$ cat src/rtl/memory_regfile.sv
// 32 x DATA_W register file: two combinational read ports and one synchronous write port.
// Register 0 is hardwired to zero. Optional same-cycle forwarding under `MEMORY_BYPASS_EN.
module memory_regfile #(
  parameter int DATA_W = 32,
  parameter int ADDR_W = 5
) (
  input  logic              clk,
  input  logic              rst,
  input  logic [ADDR_W-1:0] rs1,
  input  logic [ADDR_W-1:0] rs2,
  input  logic              we,
  input  logic [ADDR_W-1:0] rd,
  input  logic [DATA_W-1:0] rd_data,
  output logic [DATA_W-1:0] rs1_data,
  output logic [DATA_W-1:0] rs2_data
);

  localparam int DEPTH = 1 << ADDR_W;

  logic [DATA_W-1:0] regs [DEPTH];
  logic [DATA_W-1:0] rs1_stored;
  logic [DATA_W-1:0] rs2_stored;

  // Entry 0 is a constant, so writes to it vanish and reads always see zero.
  for (genvar gi = 0; gi < DEPTH; gi++) begin : g_reg
    if (gi == 0) begin : g_zero
      assign regs[gi] = '0;
    end else begin : g_flop
      logic [DATA_W-1:0] q_reg;
      logic              wr_hit;

      assign wr_hit = we && (rd == ADDR_W'(gi));

      // Reset loads the entry's own index and wins over a coincident write.
      always_ff @(posedge clk) begin
        if (rst) begin
          q_reg <= DATA_W'(gi);
        end else if (wr_hit) begin
          q_reg <= rd_data;
        end
      end

      assign regs[gi] = q_reg;
    end
  end

  assign rs1_stored = regs[rs1];
  assign rs2_stored = regs[rs2];

`ifdef MEMORY_BYPASS_EN
  logic wr_live;

  // Forward the in-flight write so a reader sees it in the same cycle.
  assign wr_live  = we && !rst && (rd != '0);
  assign rs1_data = (wr_live && (rs1 == rd)) ? rd_data : rs1_stored;
  assign rs2_data = (wr_live && (rs2 == rd)) ? rd_data : rs2_stored;
`else
  assign rs1_data = rs1_stored;
  assign rs2_data = rs2_stored;
`endif

endmodule

$ cat config.mk
export PLATFORM = asap7
export DESIGN_NAME = memory_regfile
export DESIGN_NICKNAME = d
export VERILOG_FILES = /design/src/rtl/memory_regfile.sv
export SDC_FILE = /design/constraint.sdc
export NUM_CORES = 2
export LEC_CHECK = 0
export ABC_AREA = 1
export BUFFER_PORTS_ARGS = -buffer_cell BUFx2_ASAP7_75t_R
export CAP_MARGIN = 20
export CORE_MARGIN = 1.2
export CORE_UTILIZATION = 40
export CORNER = WC
export DETAILED_ROUTE_END_ITERATION = 12
export PLACE_DENSITY = 0.67
export SLEW_MARGIN = 20
export SYNTH_ARGS = -nofsm -noshare
export SYNTH_HDL_FRONTEND = slang
export SYNTH_SLANG_ARGS = --single-unit
$ cat constraint.sdc
# times in ps, capacitances in fF
create_clock -name clk -period 270 [get_ports clk]
set_clock_uncertainty 5 [all_clocks]
set_input_delay 27 -clock clk [delete_from_list [all_inputs] [get_ports clk]]
set_output_delay 27 -clock clk [all_outputs]
set_load 5 [all_outputs]
==> results.md <==
- Status: finished, violations left
- Failing checks: setup timing
- Power per cell area: 7270 nW/um^2
- Setup_tns: -12849 ps
- Final Hold Vio Count: 0
- DIE AREA: 2790 sq um
- 1st-iter DRT viols: 1272
- Crit path largest cell delay: 89 ps
- DRC: 0
- Max_cap viols: 0
- Avg WL per Cell: about 3.2 um
- Reg-to-Reg Start: g_reg[20].g_flop.q_reg[24]
- RSZ-0062 raised after global routing: yes
- Row count: ~190
- Routed via count: around 85000
- Setup WS pre-CTS: -198 ps
- Distinct cells, synth: 26
- Post-Syn Nets: slightly below 9000
- Largest net degree at the start of global routing: 39
- # diodes: 0
- Core area: roughly 2500 sq um
- M2 wire length: 10.9 mm
- Final nets: ~10000
- Fmax: between 2000 and 2500 MHz
- Fin worst setup slack: -214 ps
- Register area: about 290 sq um
- Final HPWL DP: 23.6 mm
- Maximum VDD drop: between 6000 and 7000 uV
- Worst min-delay path class: input pin to flop
- Fin crit share: 179%
- Crit path cell chain: AND2x2, NOR2x1, OAI21x1, AOI21x1, OAI21x1, NAND2x2, BUFx6f
- Number of global-route vias before repair: about 73000
- Pre-antenna DRT Iters: 4
- Syn Inst Count: about 8700
- Relative max-transition margin: around 34%
- Layout area overhead: 16.3%
- Crit Path Category: flop to output port
- FF-to-FF End: g_reg[20].g_flop.q_reg[24]
- DR WL M3: ~16 mm
- Worst-path clk slew: roughly 24 ps
- Worst Hold Path Cells: 5
- H-Tree Level Count: 2
- Hold path start: rd_data[30]
- Die Wd: 52.8 um
- Gpl congestion: around 0.62
- WHS: 13.0 ps
- Share of cells above drive strength 1: 43.3%
- WP data required: about 240 ps
- Commonest non-fill, non-tap cell in the layout: OA21x2
- # IOs: between 100 and 150
- Most common cell on crit path: OAI21x1
- Register-to-register setup slack: 7 ps
- Crit end category: output port
- DRT antenna net count: 0
- First-pass GRT wire length: between 40 and 50 mm
- R2R depth: 6
- FF+latch count, synth: roughly 990
- CTS Buf Count: 58
- Static Leak: 17100 nW
- Avg Inst Size Synth: approximately 0.12 sq um
- M4 routed WL: 4.63 mm
- Root buffer cell: BUFx16f
- Die height: 52.8 um
- Clk buf depth: 3
- Synth warn: 1
- Vias per cell: 8.13
- CTS tree: built
- Post-layout util: approximately 47%
- Least-Margin Pin Slew: 212 ps
- Final Max Slew Viols: 0
- Area of the multi-input gates: between 600 and 700 sq um
- Crit-path max FO: 3
- Final setup vio count: approximately 100
- Crit path DAT: between 400 and 500 ps
- Most frequent cells in the layout: 1275 x OA21x2, 1269 x AOI21x1, 1198 x OAI21x1
- Clk sink count: a little under 1000
- CP max-delay cell: DFFHQNx1
- Port-buffer cells: ~110
- Post-Route WL: 33.2 mm
- Layout fillers: ~12000
- Total GRT Usage: between 10% and 20%
- Overflow after GRT: 0
- Starting Density: 40.2%
- Synth Cell Area: between 1000 and 1500 sq um
- CP startpoint kind: flop
- Clock latency on the worst-skew pair: 139 ps
- Sequential-to-total area share from yosys stat: around 28%
- Max reg flops: 992
- Uppermost layer routed: M7
- CP endpoint: rs2_data[31]
- Final min period: between 400 and 500 ps
- CP Launch Point: g_reg[21].g_flop.q_reg[31]
- Total Power: around 8.6 mW
==> synthesized netlist by cell type (all sizes together) <==
| cell type | instances | area, sq um |
|---|---|---|
| OR3 | 12 | 1.06 |
| BUF | 800 | 72.3 |
| AND3 | 11 | 1.08 |
| AOI21 | 1269 | 148 |
| DFFHQN | 992 | 289 |
| AND2 | 544 | 47.6 |
| INV | 1004 | 44.4 |
| OAI21 | 1198 | 140 |
| NAND2 | 967 | 84.9 |
| AO21 | 80 | 7.00 |
| NOR2 | 594 | 52.3 |
| OA21 | 1275 | 130 |
==> timing repair <==
action,CTS,global route
hold endpoints to repair,901,0
setup buffers,42,33
gates resized for setup,448,125
hold buffers,74,0
setup endpoints to repair,64,67
pin swaps,274,153
==> worst max-delay path: cells and delay by family, from the launching register on <==
kind                   cells  cell delay [ps]
AND/OR/NAND/NOR            3              106
buffers and inverters      1               40
flip-flops                 1               89
AO/OA/AOI/OAI              3               74
==> worst min-delay path by stage <==
| stage | slack [ps] | end |
|---|---|---|
| finish | 13 | g_reg[17].g_flop.q_reg[30] |
| global route | 7 | g_reg[28].g_flop.q_reg[6] |
| CTS | 0.03 | g_reg[17].g_flop.q_reg[30] |
| detailed placement | 71 | g_reg[10].g_flop.q_reg[3] |
| global placement | 72 | g_reg[22].g_flop.q_reg[2] |
| floorplan | 60 | g_reg[28].g_flop.q_reg[2] |
==> metrics by stage <==
| step | std cells | instance area, sq um |
|---|---|---|
| floorplan | 8746 | 1030 |
| global placement | 10246 | 1130 |
| detailed placement | 10246 | 1130 |
| CTS | 10471 | 1180 |
| global route | 10504 | 1180 |
| finish | 10504 | 1180 |
==> metal layers <==
layer,track usage (%),up-vias
M7,0,-
M3,29.4,6538
M4,3.48,640
M2,31.4,47543
M1,-,30624
M6,0,2
M5,2.81,6
==> cell families (layout without fill, tap and decap cells) <==
group	count (synthesis)	count (layout)	share of synthesized area, %
buf+inv	1804	3002	11.5
flops	992	992	28.4
simple gates	2128	2128	18.4
compound gates	3822	3822	41.7
==> report_power, final <==
group / internal (mW) / total, mW / switching [mW]
clock network: 2.04 / 3.40 / 1.35
registers: 3.50 / 3.52 / 0.0224
logic: 0.637 / 1.69 / 1.04
total: 6.17 / 8.61 / 2.42
==> cell type report <==
class                   instances  area share (%)
clock buffers                  93            2.62
clock inverters                16           0.208
inverters                    1004            4.37
multi-input cells            5950            52.1
flip-flops and latches        992            24.4
well taps                     560            1.38
repair buffers               1889            14.9
No activity file was read; power rests on OpenSTA's default activity.
